### src/rtl/button_debouncer_bank_if.sv
// Bundle between raw button pins and the debounced event outputs of button_debouncer_bank.
// The master side is the debouncer; the slave side is the pin driver / event consumer.
interface button_debouncer_bank_if #(
  parameter int NUM_CH = 4
);

  logic [NUM_CH-1:0] button_in;
  logic [NUM_CH-1:0] button_level;
  logic [NUM_CH-1:0] press_pulse;
  logic [NUM_CH-1:0] release_pulse;
  logic [NUM_CH-1:0] repeat_pulse;
  logic              any_press;

  modport master (
    input  button_in,
    output button_level,
    output press_pulse,
    output release_pulse,
    output repeat_pulse,
    output any_press
  );

  modport slave (
    output button_in,
    input  button_level,
    input  press_pulse,
    input  release_pulse,
    input  repeat_pulse,
    input  any_press
  );

endinterface

### src/rtl/button_debouncer_bank.sv
// Multi-channel button debouncer: synchroniser, stable-sample counter, press/release pulses.
// Define BUTTON_DEBOUNCER_AUTOREPEAT_EN to build the held-key auto-repeat generator.
module button_debouncer_bank #(
  parameter int NUM_CH          = 4,
  parameter int SYNC_STAGES     = 2,
  parameter int DEBOUNCE_CYCLES = 100000,
  parameter int ACTIVE_LOW      = 0,
  parameter int HOLD_CYCLES     = 50000000,
  parameter int REPEAT_CYCLES   = 10000000
) (
  input logic                     clk,
  input logic                     reset,
  button_debouncer_bank_if.master bus
);

  function automatic int max_of(input int a, input int b);
    if (a > b) begin
      return a;
    end else begin
      return b;
    end
  endfunction

`ifdef BUTTON_DEBOUNCER_AUTOREPEAT_EN
  localparam int CNT_MAX = max_of(DEBOUNCE_CYCLES, max_of(HOLD_CYCLES, REPEAT_CYCLES));
`else
  localparam int CNT_MAX = DEBOUNCE_CYCLES;
`endif
  localparam int CNT_W = $clog2(CNT_MAX + 1);

  localparam logic [NUM_CH-1:0] POL_MASK = (ACTIVE_LOW != 0) ? {NUM_CH{1'b1}} : {NUM_CH{1'b0}};
  localparam logic [CNT_W-1:0]  CNT_ZERO = {CNT_W{1'b0}};
  localparam logic [CNT_W-1:0]  CNT_ONE  = CNT_W'(1);
  localparam logic [CNT_W-1:0]  DEB_MAX  = CNT_W'(DEBOUNCE_CYCLES);
  localparam logic [CNT_W-1:0]  DEB_LAST = CNT_W'(DEBOUNCE_CYCLES - 1);

  logic [NUM_CH-1:0] sync_r [SYNC_STAGES];
  logic [NUM_CH-1:0] samp_s;

  logic [NUM_CH-1:0] cand_r;
  logic [NUM_CH-1:0] cand_s;
  logic [CNT_W-1:0]  cnt_r [NUM_CH];
  logic [CNT_W-1:0]  cnt_s [NUM_CH];
  logic [NUM_CH-1:0] level_r;
  logic [NUM_CH-1:0] level_s;
  logic [NUM_CH-1:0] press_r;
  logic [NUM_CH-1:0] press_s;
  logic [NUM_CH-1:0] release_r;
  logic [NUM_CH-1:0] release_s;
  logic              any_press_r;

  // Polarity is normalised before the first stage so everything downstream is active-high.
  always_ff @(posedge clk or posedge reset) begin
    if (reset) begin
      for (int k = 0; k < SYNC_STAGES; k++) begin
        sync_r[k] <= {NUM_CH{1'b0}};
      end
    end else begin
      sync_r[0] <= bus.button_in ^ POL_MASK;
      for (int k = 1; k < SYNC_STAGES; k++) begin
        sync_r[k] <= sync_r[k-1];
      end
    end
  end

  assign samp_s = sync_r[SYNC_STAGES-1];

  // Candidate tracking, saturating stable-sample count and level commit per channel.
  always_comb begin
    cand_s    = cand_r;
    level_s   = level_r;
    press_s   = {NUM_CH{1'b0}};
    release_s = {NUM_CH{1'b0}};
    for (int i = 0; i < NUM_CH; i++) begin
      cnt_s[i] = cnt_r[i];
      if (samp_s[i] != cand_r[i]) begin
        cand_s[i] = samp_s[i];
        cnt_s[i]  = CNT_ONE;
      end else if (cnt_r[i] < DEB_MAX) begin
        cnt_s[i] = cnt_r[i] + CNT_ONE;
      end else begin
        cnt_s[i] = cnt_r[i];
      end
      if ((samp_s[i] == cand_r[i]) && (cnt_r[i] == DEB_LAST) && (cand_r[i] != level_r[i])) begin
        level_s[i]   = cand_r[i];
        press_s[i]   = cand_r[i];
        release_s[i] = ~cand_r[i];
      end else begin
        level_s[i] = level_r[i];
      end
    end
  end

  // Debounce state and registered level/pulse outputs.
  always_ff @(posedge clk or posedge reset) begin
    if (reset) begin
      cand_r      <= {NUM_CH{1'b0}};
      level_r     <= {NUM_CH{1'b0}};
      press_r     <= {NUM_CH{1'b0}};
      release_r   <= {NUM_CH{1'b0}};
      any_press_r <= 1'b0;
      for (int i = 0; i < NUM_CH; i++) begin
        cnt_r[i] <= CNT_ZERO;
      end
    end else begin
      cand_r      <= cand_s;
      level_r     <= level_s;
      press_r     <= press_s;
      release_r   <= release_s;
      any_press_r <= |press_s;
      for (int i = 0; i < NUM_CH; i++) begin
        cnt_r[i] <= cnt_s[i];
      end
    end
  end

`ifdef BUTTON_DEBOUNCER_AUTOREPEAT_EN
  localparam logic [CNT_W-1:0] HOLD_LAST = CNT_W'(HOLD_CYCLES - 1);
  localparam logic [CNT_W-1:0] REP_LAST  = CNT_W'(REPEAT_CYCLES - 1);

  logic [CNT_W-1:0]  hold_r [NUM_CH];
  logic [CNT_W-1:0]  hold_s [NUM_CH];
  logic [NUM_CH-1:0] phase_r;
  logic [NUM_CH-1:0] phase_s;
  logic [NUM_CH-1:0] repeat_r;
  logic [NUM_CH-1:0] repeat_s;

  // phase_r selects the initial hold interval (0) or the repeat period (1) as the reload target.
  always_comb begin
    repeat_s = {NUM_CH{1'b0}};
    phase_s  = phase_r;
    for (int i = 0; i < NUM_CH; i++) begin
      hold_s[i] = hold_r[i];
      if (press_s[i] || release_s[i] || !level_r[i]) begin
        hold_s[i]  = CNT_ZERO;
        phase_s[i] = 1'b0;
      end else if (hold_r[i] == (phase_r[i] ? REP_LAST : HOLD_LAST)) begin
        repeat_s[i] = 1'b1;
        hold_s[i]   = CNT_ZERO;
        phase_s[i]  = 1'b1;
      end else begin
        hold_s[i] = hold_r[i] + CNT_ONE;
      end
    end
  end

  // Hold counters and registered repeat pulses.
  always_ff @(posedge clk or posedge reset) begin
    if (reset) begin
      phase_r  <= {NUM_CH{1'b0}};
      repeat_r <= {NUM_CH{1'b0}};
      for (int i = 0; i < NUM_CH; i++) begin
        hold_r[i] <= CNT_ZERO;
      end
    end else begin
      phase_r  <= phase_s;
      repeat_r <= repeat_s;
      for (int i = 0; i < NUM_CH; i++) begin
        hold_r[i] <= hold_s[i];
      end
    end
  end

  assign bus.repeat_pulse = repeat_r;
`else
  logic unused_cfg_s;

  assign unused_cfg_s     = (HOLD_CYCLES > 0) ^ (REPEAT_CYCLES > 0);
  assign bus.repeat_pulse = {NUM_CH{1'b0}};
`endif

  assign bus.button_level  = level_r;
  assign bus.press_pulse   = press_r;
  assign bus.release_pulse = release_r;
  assign bus.any_press     = any_press_r;

endmodule

### src/flat_wrapper.sv
// flat-port wrapper written by rule: the top's interface ports become plain ports
module button_debouncer_bank_flat 
#(
  parameter int NUM_CH          = 4,
  parameter int SYNC_STAGES     = 2,
  parameter int DEBOUNCE_CYCLES = 100000,
  parameter int ACTIVE_LOW      = 0,
  parameter int HOLD_CYCLES     = 50000000,
  parameter int REPEAT_CYCLES   = 10000000
)
  (clk, reset, bus_button_in, bus_button_level, bus_press_pulse, bus_release_pulse, bus_repeat_pulse, bus_any_press);
  button_debouncer_bank_if #(.NUM_CH(NUM_CH)) bus_i ();
  input logic clk;
  input logic reset;
  input wire logic [$bits(bus_i.button_in)-1:0] bus_button_in;
  output wire logic [$bits(bus_i.button_level)-1:0] bus_button_level;
  output wire logic [$bits(bus_i.press_pulse)-1:0] bus_press_pulse;
  output wire logic [$bits(bus_i.release_pulse)-1:0] bus_release_pulse;
  output wire logic [$bits(bus_i.repeat_pulse)-1:0] bus_repeat_pulse;
  output wire logic [$bits(bus_i.any_press)-1:0] bus_any_press;
  assign bus_i.button_in = bus_button_in;
  assign bus_button_level = bus_i.button_level;
  assign bus_press_pulse = bus_i.press_pulse;
  assign bus_release_pulse = bus_i.release_pulse;
  assign bus_repeat_pulse = bus_i.repeat_pulse;
  assign bus_any_press = bus_i.any_press;
  button_debouncer_bank #(.NUM_CH(NUM_CH), .SYNC_STAGES(SYNC_STAGES), .DEBOUNCE_CYCLES(DEBOUNCE_CYCLES), .ACTIVE_LOW(ACTIVE_LOW), .HOLD_CYCLES(HOLD_CYCLES), .REPEAT_CYCLES(REPEAT_CYCLES)) u_core (.clk(clk), .reset(reset), .bus(bus_i));
endmodule
### config.mk
export PLATFORM = ihp-sg13g2
export DESIGN_NAME = button_debouncer_bank_flat
export DESIGN_NICKNAME = d
export VERILOG_FILES = /design/src/rtl/button_debouncer_bank_if.sv /design/src/rtl/button_debouncer_bank.sv /design/src/flat_wrapper.sv
export SDC_FILE = /design/constraint.sdc
export NUM_CORES = 1
export LEC_CHECK = 0
export ABC_AREA = 1
export ABC_CLOCK_PERIOD_IN_PS = 3450
export BUFFER_PORTS_ARGS = -buffer_cell sg13g2_buf_2
export CORE_ASPECT_RATIO = 1.75
export CORE_UTILIZATION = 40
export CTS_CLUSTER_DIAMETER = 80
export DETAILED_ROUTE_END_ITERATION = 8
export GPL_TIMING_DRIVEN = 0
export PLACE_DENSITY = 0.68
export SLEW_MARGIN = 20
export SYNTH_ARGS = -nofsm -noshare
export SYNTH_HDL_FRONTEND = slang
export SYNTH_SLANG_ARGS = --single-unit
### constraint.sdc
create_clock -name clk -period 3.45 [get_ports clk]
set_clock_uncertainty 0.15 [all_clocks]
set_input_delay 0.5175 -clock clk [delete_from_list [all_inputs] [get_ports clk]]
set_output_delay 0.5175 -clock clk [all_outputs]
set_load 0.01 [all_outputs]
==> flow_summary.json, run 1 <==
{
  "status": "finished, violations left",
  "violations": "max-fanout violations",
  "worst-slew-pin-transition_ns": 0.285,
  "portBuffers": 18,
  "wl_per_cell_um": 21.5,
  "cts_sinks": 93,
  "synth_xor_area_frac": 0.00541,
  "setup-tns-final_ns": 0,
  "start_kind": "register",
  "yosys.area.top_type_share": 0.566,
  "max_cap_violations": 0,
  "cp-end-kind": "register",
  "n_antenna_cell": 0,
  "rsz0062_at_grt": "no",
  "place_inst": 566,
  "ctsHoldBuffers": 0,
  "fillers": 1182,
  "first_global_vias": 3486,
  "avgViaCountPerCell": 6.02,
  "seq_area_frac_synth": 0.566,
  "pwr-share-clk": 0.391,
  "ioPinCount": 23,
  "clock-root-buffer": "buf_8",
  "synth_most_common_cell": "dfrbpq_1",
  "path_max_fanout": 8,
  "finalPower_w": 0.00258,
  "ys_types": 30,
  "period_minus_slack_ns": 1.65,
  "syn_area_per_cell_um2": 15.5,
  "drc": 0,
  "clkTransAtPathRegs_ns": 0.03,
  "gp_congestion": 0.465,
  "relSlewSlack": 0.886,
  "drive_above_1_share": 0.109,
  "power.density_nw_per_um2": 281,
  "min_period_over_period": 0.479,
  "start_util": 0.408,
  "netSwitchingFraction": 0.146,
  "fin_cells": 586,
  "rows": 49,
  "hold_viol": 0,
  "cts_htree_levels": 4,
  "synth_comb_area_leader": "simple AND/OR/NAND/NOR gates",
  "rrSetupSlack_ns": 1.80,
  "place_hpwl_mm": 9.70,
  "r2r_start": "u_core.cand_r[2]",
  "grt.overflow.total": 0,
  "grt_max_degree": 17,
  "num_tap_cells": 0,
  "power_switching_w": 0.000378,
  "synth-simple-area-share": 0.258,
  "drv_fanout": 1,
  "timing.rr.end": "u_core.cnt_r[21]",
  "intPower_w": 0.00220,
  "ir_drop_uv": 4330,
  "first_pass_iters": 4,
  "ctsResizeCount": 0,
  "worstSetupPathType": "register to register",
  "die_y_um": 223,
  "setup-violations-final": 0,
  "hp-start": "u_core.sync_r[4]",
  "yosys-top-cells-count": "dfrbpq_1 (93), nand2_1 (92), inv_1 (76)",
  "grt_usage": 0.0574,
  "vias": 3526,
  "antenna_found_initial": 0,
  "hold-path-endpoint": "u_core.samp_s[0]",
  "ys.flop_type": "dfrbpq_1",
  "syn_to_final_growth_pct": 14.2,
  "arrival_ns": 1.65,
  "synth_top_area_cell": "dfrbpq_1",
  "grt_pass1_wl_mm": 20.7,
  "nNetsFinal": 591,
  "cts_setup_buffers": 0,
  "core-area_um2": 19700,
  "synth_area_leaders": "dfrbpq_1 (57%), nand2_1 (8.3%), a21oi_1 (6.1%)",
  "p_comb_frac": 0.031,
  "synth_compound_area_frac": 0.0992,
  "clockBufferDepth": 2,
  "synthMuxAreaShare": 0,
  "sequentialPowerShare": 0.578,
  "cts_tree": "done",
  "dieArea_um2": 31700,
  "cp.required_ns": 3.45,
  "netlist_area_um2": 8050,
  "ys_ff_latch": 93,
  "wl_mm": 12.6,
  "rr_worst_depth": 12,
  "die_x_um": 142,
  "whs_path_depth": 0,
  "hold_path.class": "register to register",
  "clock.fmax_mhz": 606,
  "finalMaxSlewViolations": 0,
  "cts_buffers": 17,
  "antenna_left": 0,
  "yosysWarnings": 1,
  "syn_inst": 519,
  "p_leak_nw": 701,
  "drt_first_iter_violations": 221,
  "insertion_delay_ns": 0.29
}
==> cell type report <==
class,instances,area (um^2),area share
Sequential cell,93,4560,0.496
Timing Repair Buffer,44,352,0.0383
Buffer,17,131,0.0142
Inverter,79,439,0.0478
Clock inverter,3,16.3,0.00178
Tie cell,4,29.0,0.00316
Multi-Input combinational cell,329,2920,0.317
Clock buffer,17,749,0.0815
==> per-layer routing <==
metal	global-route usage	wire length, um
Metal5	0	0
Metal4	0	410
Metal3	0.0771	4700
Metal2	0.162	7500
==> power groups by stage <==
stage / Clock (W) / Combinational [W] / Sequential, W
6_report: 0.00101 / 0.0000790 / 0.00149
5_1_grt: 0.00107 / 0.0000890 / 0.00149
4_1_cts: 0.00103 / 0.0000797 / 0.00149
3_5_place_dp: 0 / 0.0000790 / 0.00151
3_3_place_gp: 0 / 0.0000696 / 0.00151
2_1_floorplan: 0 / 0.0000557 / 0.00151
==> metrics by stage <==
stage / instance area, um^2 / setup slack (ns) / utilization / hold slack, ns
after floorplan: 8070 / 0.970 / - / 0.0336
after global placement: 8240 / 0.356 / 0.417 / 0.0357
after detailed placement: 8420 / 1.80 / 0.427 / 0.0406
after CTS: 9190 / 1.81 / 0.466 / 0.0294
after global routing: 9190 / 1.62 / 0.466 / 0.0446
final: 9190 / 1.80 / 0.466 / 0.0433
==> worst max-delay path by stage <==
stage                                start              endpoint  depth (start not counted)
after floorplan                      reset  u_core.bus.any_press                          1
after global placement               reset      u_core.sync_r[6]                          2
after detailed placement             reset      u_core.sync_r[4]                          5
after CTS                 u_core.cand_r[2]      u_core.cnt_r[27]                         13
after global routing      u_core.samp_s[2]      u_core.cnt_r[27]                         12
final                     u_core.cand_r[2]      u_core.cnt_r[21]                         12
==> logic make-up after synthesis <==
| logic type | after synthesis |
|---|---|
| buffers and inverters | 96 |
| AND/OR/NAND/NOR | 243 |
| flip-flops | 93 |
| XOR/XNOR | 3 |
| AO/OA/AOI/OAI | 83 |
| other | 1 |
==> cells in the final DEF, fill, tap and decap left out, types with 4 or more instances in the layout <==
| master | instances |
|---|---|
| dfrbpq_1 | 93 |
| nand2_1 | 92 |
| inv_1 | 79 |
| a21oi_1 | 54 |
| nor2_1 | 43 |
| buf_1 | 39 |
| nor3_1 | 24 |
| nand3_1 | 23 |
| buf_2 | 22 |
| o21ai_1 | 18 |
| buf_16 | 16 |
| nand2b_1 | 12 |
| nand4_1 | 11 |
| nor2b_1 | 9 |
| nor2b_2 | 5 |
| nor3_2 | 5 |
| nor2_2 | 5 |
| a221oi_1 | 5 |
| nand2_2 | 4 |
| nor4_1 | 4 |
| tielo | 4 |
==> critical path, cell delays in order (launching register included) <==
cell and delay [ns]:
dfrbpq_1 0.18, nand2_1 0.05, inv_1 0.03, nor2_1 0.05, buf_2 0.09, buf_1 0.17
inv_1 0.07, buf_1 0.15, nand2_1 0.07, buf_2 0.09, buf_1 0.17, nand2_1 0.09
a221oi_1 0.14
==> registers in the layout, indices dropped and copies added (netlist names) <==
name,cells
u_core.bus.any_press,1
u_core.cnt_r,68
u_core.bus.button_level,4
u_core.samp_s,4
u_core.bus.press_pulse,4
u_core.cand_r,4
u_core.bus.release_pulse,4
u_core.sync_r,4
No activity file was read; power rests on OpenSTA's default activity.
==> inputs of run 2 (changes only) <==
Settings changed: ABC_AREA 1 to 0, ABC_CLOCK_PERIOD_IN_PS 3450 to 1320, PLACE_DENSITY 0.68 to 0.7.
Clock period 3.45 ns to 1.32 ns, I/O delays scaled along.
==> run 2 against run 1 <==
The flow finishes with violations (max-fanout violations, negative setup slack). Via count up 10%. Critical path type unchanged. Sequential cell count unchanged. Worst hold slack worse by 0.0012 ns. Largest power group unchanged.
==> flow_summary.json, run 2 <==
{
  "nNetsFinal": 606,
  "start_kind": "register",
  "rsz0062_at_grt": "yes",
  "syn_to_final_growth_pct": 20.5,
  "power.density_nw_per_um2": 678,
  "clockBufferDepth": 2,
  "first_pass_iters": 4,
  "gp_congestion": 0.491,
  "violations": "max-fanout violations, negative setup slack",
  "ys_types": 33,
  "netlist_area_um2": 8500,
  "sequentialPowerShare": 0.576,
  "portBuffers": 18,
  "pwr-share-clk": 0.382,
  "setup-tns-final_ns": -0.0232,
  "cp-end-kind": "register",
  "dp_slack_ns": -0.271,
  "period_minus_slack_ns": 1.33,
  "drv_fanout": 1,
  "wl_mm": 14.1,
  "yosys.area.top_type_share": 0.536,
  "clock.fmax_mhz": 753,
  "arrival_ns": 1.35,
  "grt_pass1_wl_mm": 21.8,
  "worstSetupPathType": "register to register",
  "place_hpwl_mm": 9.84,
  "final_common_cell": "buf_1",
  "synth_top_area_cell": "dfrbpq_1",
  "syn_area_per_cell_um2": 17.5,
  "layout_common_cells": "buf_1 (74), dfrbpq_1 (71), nor2_1 (46)",
  "setup-violations-final": 3,
  "yosysWarnings": 1,
  "vias": 3881,
  "cp.required_ns": 1.34,
  "clkTransAtPathRegs_ns": 0.03,
  "finalMaxSlewViolations": 0,
  "p_comb_frac": 0.042,
  "grt_max_degree": 17,
  "synth_most_common_cell": "dfrbpq_1",
  "first_global_vias": 3542,
  "ys.flop_type": "dfrbpq_1",
  "ioPinCount": 23,
  "multi_input_area_um2": 3660,
  "synth_area_leaders": "dfrbpq_1 (54%), xnor2_1 (6.7%), nor2_1 (4.2%)",
  "n_antenna_cell": 0,
  "largest_reg_flops": 68,
  "dieArea_um2": 33100,
  "avgViaCountPerCell": 6.46,
  "worst-slew-pin-transition_ns": 0.278,
  "drt_first_iter_violations": 180,
  "antenna_left": 0,
  "intPower_w": 0.00588,
  "relSlewSlack": 0.889,
  "finalPower_w": 0.00694,
  "clock-root-buffer": "buf_8",
  "netSwitchingFraction": 0.152,
  "seq_area_frac_synth": 0.536,
  "top_register": "u_core.cnt_r",
  "drive_above_1_share": 0.186,
  "cts_tree": "done",
  "die_y_um": 228,
  "wl_per_cell_um": 23.5,
  "status": "finished, violations left",
  "fillers": 1165,
  "drc": 0,
  "p_leak_nw": 720,
  "seqCellArea_um2": 4600,
  "grt_usage": 0.0574,
  "grt.overflow.total": 0,
  "num_tap_cells": 0,
  "insertion_delay_ns": 0.30,
  "antenna_found_initial": 0,
  "path_max_fanout": 4,
  "yosys-top-cells-count": "dfrbpq_1 (93), nor2_1 (49), xnor2_1 (39)",
  "die_x_um": 145,
  "ys_ff_latch": 93,
  "power_switching_w": 0.00106,
  "cts_buffers": 17,
  "syn_inst": 487,
  "hold_viol": 0,
  "core-area_um2": 20800,
  "hold_path.class": "register to register",
  "cts_sinks": 93,
  "setup_ws_ns": -0.00875,
  "ir_drop_uv": 8910,
  "cts_htree_levels": 4,
  "max_cap_violations": 0,
  "rows": 50,
  "min_period_over_period": 1.01,
  "start_util": 0.409
}
==> run 2: changes by cell type after synthesis, moves of 10 or more <==
cell	before	now
nand2_1	92	21
inv_1	76	35
xnor2_1	2	39
a21oi_1	54	25
and2_1	2	24
nor4_1	4	20
o21ai_1	18	33
or2_1	0	11
and4_1	0	10
nand3_1	23	13
xor2_1	1	11
==> run 2: cells by family after synthesis <==
kind of cell              after synthesis  share of synthesized area
other                                   1                   0.000854
and+or+nand+nor                       212                      0.244
AOI/OAI and AO/OA                      66                     0.0741
muxes                                   4                    0.00854
buffers and inverters                  61                     0.0508
DFF                                    93                      0.536
xor gates and xnor gates               50                     0.0854
==> run 2: metal layers <==
metal | vias up | global-route usage | wire length, um
Metal2 | 1817 | 0.170 | 8430
Metal5 | - | 0 | 0
Metal1 | 1968 | - | -
Metal3 | 96 | 0.0726 | 5210
Metal4 | 0 | 0 | 479
==> run 2: metrics by stage <==
stage / hold slack [ns] / cells / area (um^2) / utilization
floorplan: 0.0336 / 490 / 8530 / -
global route: 0.0491 / 601 / 10200 / 0.493
global placement: 0.0356 / 508 / 8690 / 0.418
finish: 0.0421 / 601 / 10200 / 0.493
CTS: 0.0425 / 573 / 9870 / 0.475
detailed placement: 0.0345 / 529 / 8840 / 0.426
==> run 2: what timing repair did <==
action / CTS / global route
pin swaps: 15 / 22
setup buffers: 21 / 29
endpoints found under the setup margin: 26 / 58
resized for setup: 13 / 37
hold buffers: 4 / 0
hold endpoints to repair: 4 / 0
==> run 2: final timing paths <==
check	startpoint	end	slack [ns]	cells past startpoint
max in group asynchronous	reset	u_core.bus.press_pulse[2]	0.07	6
worst min register to register	u_core.sync_r[5]	u_core.samp_s[1]	0.04	0
worst min-delay path	u_core.sync_r[5]	u_core.samp_s[1]	0.04	0
worst max-delay path	u_core.cnt_r[48]	u_core.cnt_r[46]	-0.009	6
worst max register to register	u_core.cnt_r[48]	u_core.cnt_r[46]	-0.009	6
min in group asynchronous	reset	u_core.cnt_r[33]	0.15	3
==> run 2: power groups by stage <==
stage | clock network, W | logic [W] | registers [W]
after global placement | 0 | 0.000228 | 0.00402
after global routing | 0.00280 | 0.000327 | 0.00400
after CTS | 0.00270 | 0.000270 | 0.00399
after detailed placement | 0 | 0.000258 | 0.00402
final | 0.00265 | 0.000292 | 0.00400
after floorplan | 0 | 0.000188 | 0.00400
==> run 2: cell type report <==
| type | instances | area share |
|---|---|---|
| flip-flops and latches | 93 | 0.449 |
| inverters | 35 | 0.0191 |
| repair buffers | 93 | 0.0760 |
| plain buffers | 24 | 0.0214 |
| clock inverters | 3 | 0.00159 |
| multi-input cells | 332 | 0.357 |
| clock buffers | 17 | 0.0732 |
| tie cells | 4 | 0.00283 |
==> run 2: worst max-delay path, stage by stage (launching register included) <==
cell      delay [ns]
dfrbpq_2        0.19
or4_1           0.22
a221oi_1        0.09
buf_2           0.13
o21ai_1         0.11
nor3_2          0.13
mux2_1          0.18
==> inputs of run 3 (changes only) <==
Settings changed: CTS_CLUSTER_DIAMETER 80 to 30, SKIP_LAST_GASP set to 1.
==> run 3 against run 2 <==
The run still ends with max-fanout violations, negative setup slack unresolved. Final cell count unchanged. Sequential cell count unchanged. Fmax decreased by 0.85%. Largest power group unchanged.
==> flow_summary.json, run 3 (same netlist as run 2, synthesis figures left out) <==
{
  "cp_slowest_stage_delay_ns": 0.22,
  "slowest_stage": "or4_1",
  "die_x_um": 145,
  "worstSetupPathType": "register to register",
  "hold_viol": 0,
  "max_cap_violations": 0,
  "cp_top_family": "simple AND/OR/NAND/NOR gates",
  "place_hpwl_mm": 9.84,
  "critPathLaunch": "u_core.cnt_r[48]",
  "r2r_start": "u_core.cnt_r[48]",
  "setup-violations-final": 4,
  "nNetsFinal": 606,
  "portBuffers": 18,
  "wl_per_cell_um": 23.4,
  "insertion_delay_ns": 0.30,
  "rows": 50,
  "hold_path.class": "register to register",
  "placed_area_um2": 8840,
  "place_inst": 529,
  "intPower_w": 0.00589,
  "timing.rr.end": "u_core.cnt_r[46]",
  "fillers": 1172,
  "cp.required_ns": 1.34,
  "final_common_cell": "buf_1",
  "clkTransAtPathRegs_ns": 0.03,
  "vias": 3834,
  "ioPinCount": 23,
  "fin_cells": 601,
  "arrival_ns": 1.36,
  "drv_fanout": 1,
  "worst-slew-pin-transition_ns": 0.272,
  "cts_sinks": 93,
  "layout_common_cells": "buf_1 (75), dfrbpq_1 (69), nor2_1 (46)",
  "drive_above_1_share": 0.183,
  "rsz0062_at_grt": "yes",
  "cts_tree": "done",
  "clock.fmax_mhz": 746,
  "power.density_nw_per_um2": 681,
  "status": "finished, violations left",
  "path_max_fanout": 4,
  "start_kind": "register",
  "top_register": "u_core.cnt_r",
  "seqCellArea_um2": 4600,
  "antenna_left": 0,
  "p_comb_frac": 0.042,
  "dieArea_um2": 33100,
  "violations": "max-fanout violations, negative setup slack",
  "die_y_um": 228,
  "power_switching_w": 0.00106,
  "ir_drop_uv": 8900,
  "p_leak_nw": 721,
  "gp_congestion": 0.491,
  "grt_pass1_wl_mm": 21.8,
  "clockBufferDepth": 2,
  "setup_ws_ns": -0.0202,
  "clock-root-buffer": "buf_8",
  "cts_htree_levels": 4,
  "wl_mm": 14.0,
  "drt_first_iter_violations": 170,
  "syn_to_final_growth_pct": 20.1,
  "fin_area_um2": 10200,
  "cp-end-kind": "register",
  "netSwitchingFraction": 0.153,
  "n_antenna_cell": 0,
  "sequentialPowerShare": 0.576,
  "start_util": 0.409,
  "finalMaxSlewViolations": 0,
  "first_pass_iters": 5,
  "grt.overflow.total": 0,
  "hold-path-endpoint": "u_core.samp_s[1]",
  "rrSetupSlack_ns": -0.02,
  "rr_worst_depth": 6,
  "multi_input_area_um2": 3620,
  "grt_usage": 0.0574,
  "num_tap_cells": 0,
  "hp-start": "u_core.sync_r[5]",
  "relSlewSlack": 0.891,
  "avgViaCountPerCell": 6.38,
  "whs_path_depth": 0,
  "holdWs_ns": 0.0421,
  "cp_cell_sequence": "or4_1 > a221oi_1 > buf_2 > o21ai_1 > nor3_2 > mux2_1",
  "antenna_found_initial": 0,
  "grt_max_degree": 17,
  "pwr-share-clk": 0.382,
  "min_period_over_period": 1.02,
  "cts_buffers": 17,
  "drc": 0,
  "period_minus_slack_ns": 1.34,
  "finalPower_w": 0.00695,
  "largest_reg_flops": 68,
  "path_buf_inv": 1,
  "core-area_um2": 20800,
  "first_global_vias": 3541
}
-- run 3: changes by cell type in the layout (fill, tap and decap cells not counted) --
cell and delta:
dfrbpq_1 -2, buf_1 +1, dfrbpq_2 +2, buf_2 -1
nor4_2 -3, nor4_1 +3
-- run 3: metrics by stage --
stage	util	setup WS, ns	TNS (ns)
2_1_floorplan	-	0.0142	0
3_3_place_gp	0.418	-0.119	-0.640
3_5_place_dp	0.426	-0.271	-3.61
4_1_cts	0.475	-0.0205	-0.0584
5_1_grt	0.491	-0.0693	-1.42
6_report	0.491	-0.0202	-0.0422
-- run 3: metal layers --
layer / up-vias / GRT usage / routed length [um]
Metal5: - / 0 / 0
Metal4: 0 / 0 / 567
Metal3: 105 / 0.0726 / 5130
Metal2: 1760 / 0.170 / 8350
Metal1: 1969 / - / -
-- run 3: worst max path at each step --
| stage | to | slack [ns] | depth (start not counted) |
|---|---|---|---|
| finish | u_core.cnt_r[46] | -0.02 | 6 |
| global route | u_core.cnt_r[57] | -0.07 | 5 |
| CTS | u_core.bus.any_press | -0.02 | 6 |
| detailed placement | u_core.bus.press_pulse[2] | -0.27 | 6 |
| global placement | u_core.cnt_r[46] | -0.12 | 6 |
| floorplan | u_core.cnt_r[42] | 0.01 | 7 |
-- run 3: power by group through the flow --
stage	clock network (W)	logic (W)	registers, W
after floorplan	0	0.000188	0.00400
after global placement	0	0.000228	0.00402
after detailed placement	0	0.000258	0.00402
after CTS	0.00270	0.000270	0.00399
after global routing	0.00281	0.000327	0.00401
final	0.00266	0.000291	0.00400
-- run 3: what timing repair did --
item	in CTS	in global routing
endpoints found under the hold margin	4	0
pin swaps	13	22
hold buffers	4	0
setup buffers	21	29
resized for setup	13	35
endpoints found under the setup margin	26	58
-- run 3: final cells by class --
type,instances,area share
Multi-Input combinational cell,332,0.355
Tie cell,4,0.00284
Buffer,24,0.0213
Clock buffer,17,0.0734
Clock inverter,3,0.00160
Sequential cell,93,0.451
Inverter,35,0.0192
Timing Repair Buffer,93,0.0762
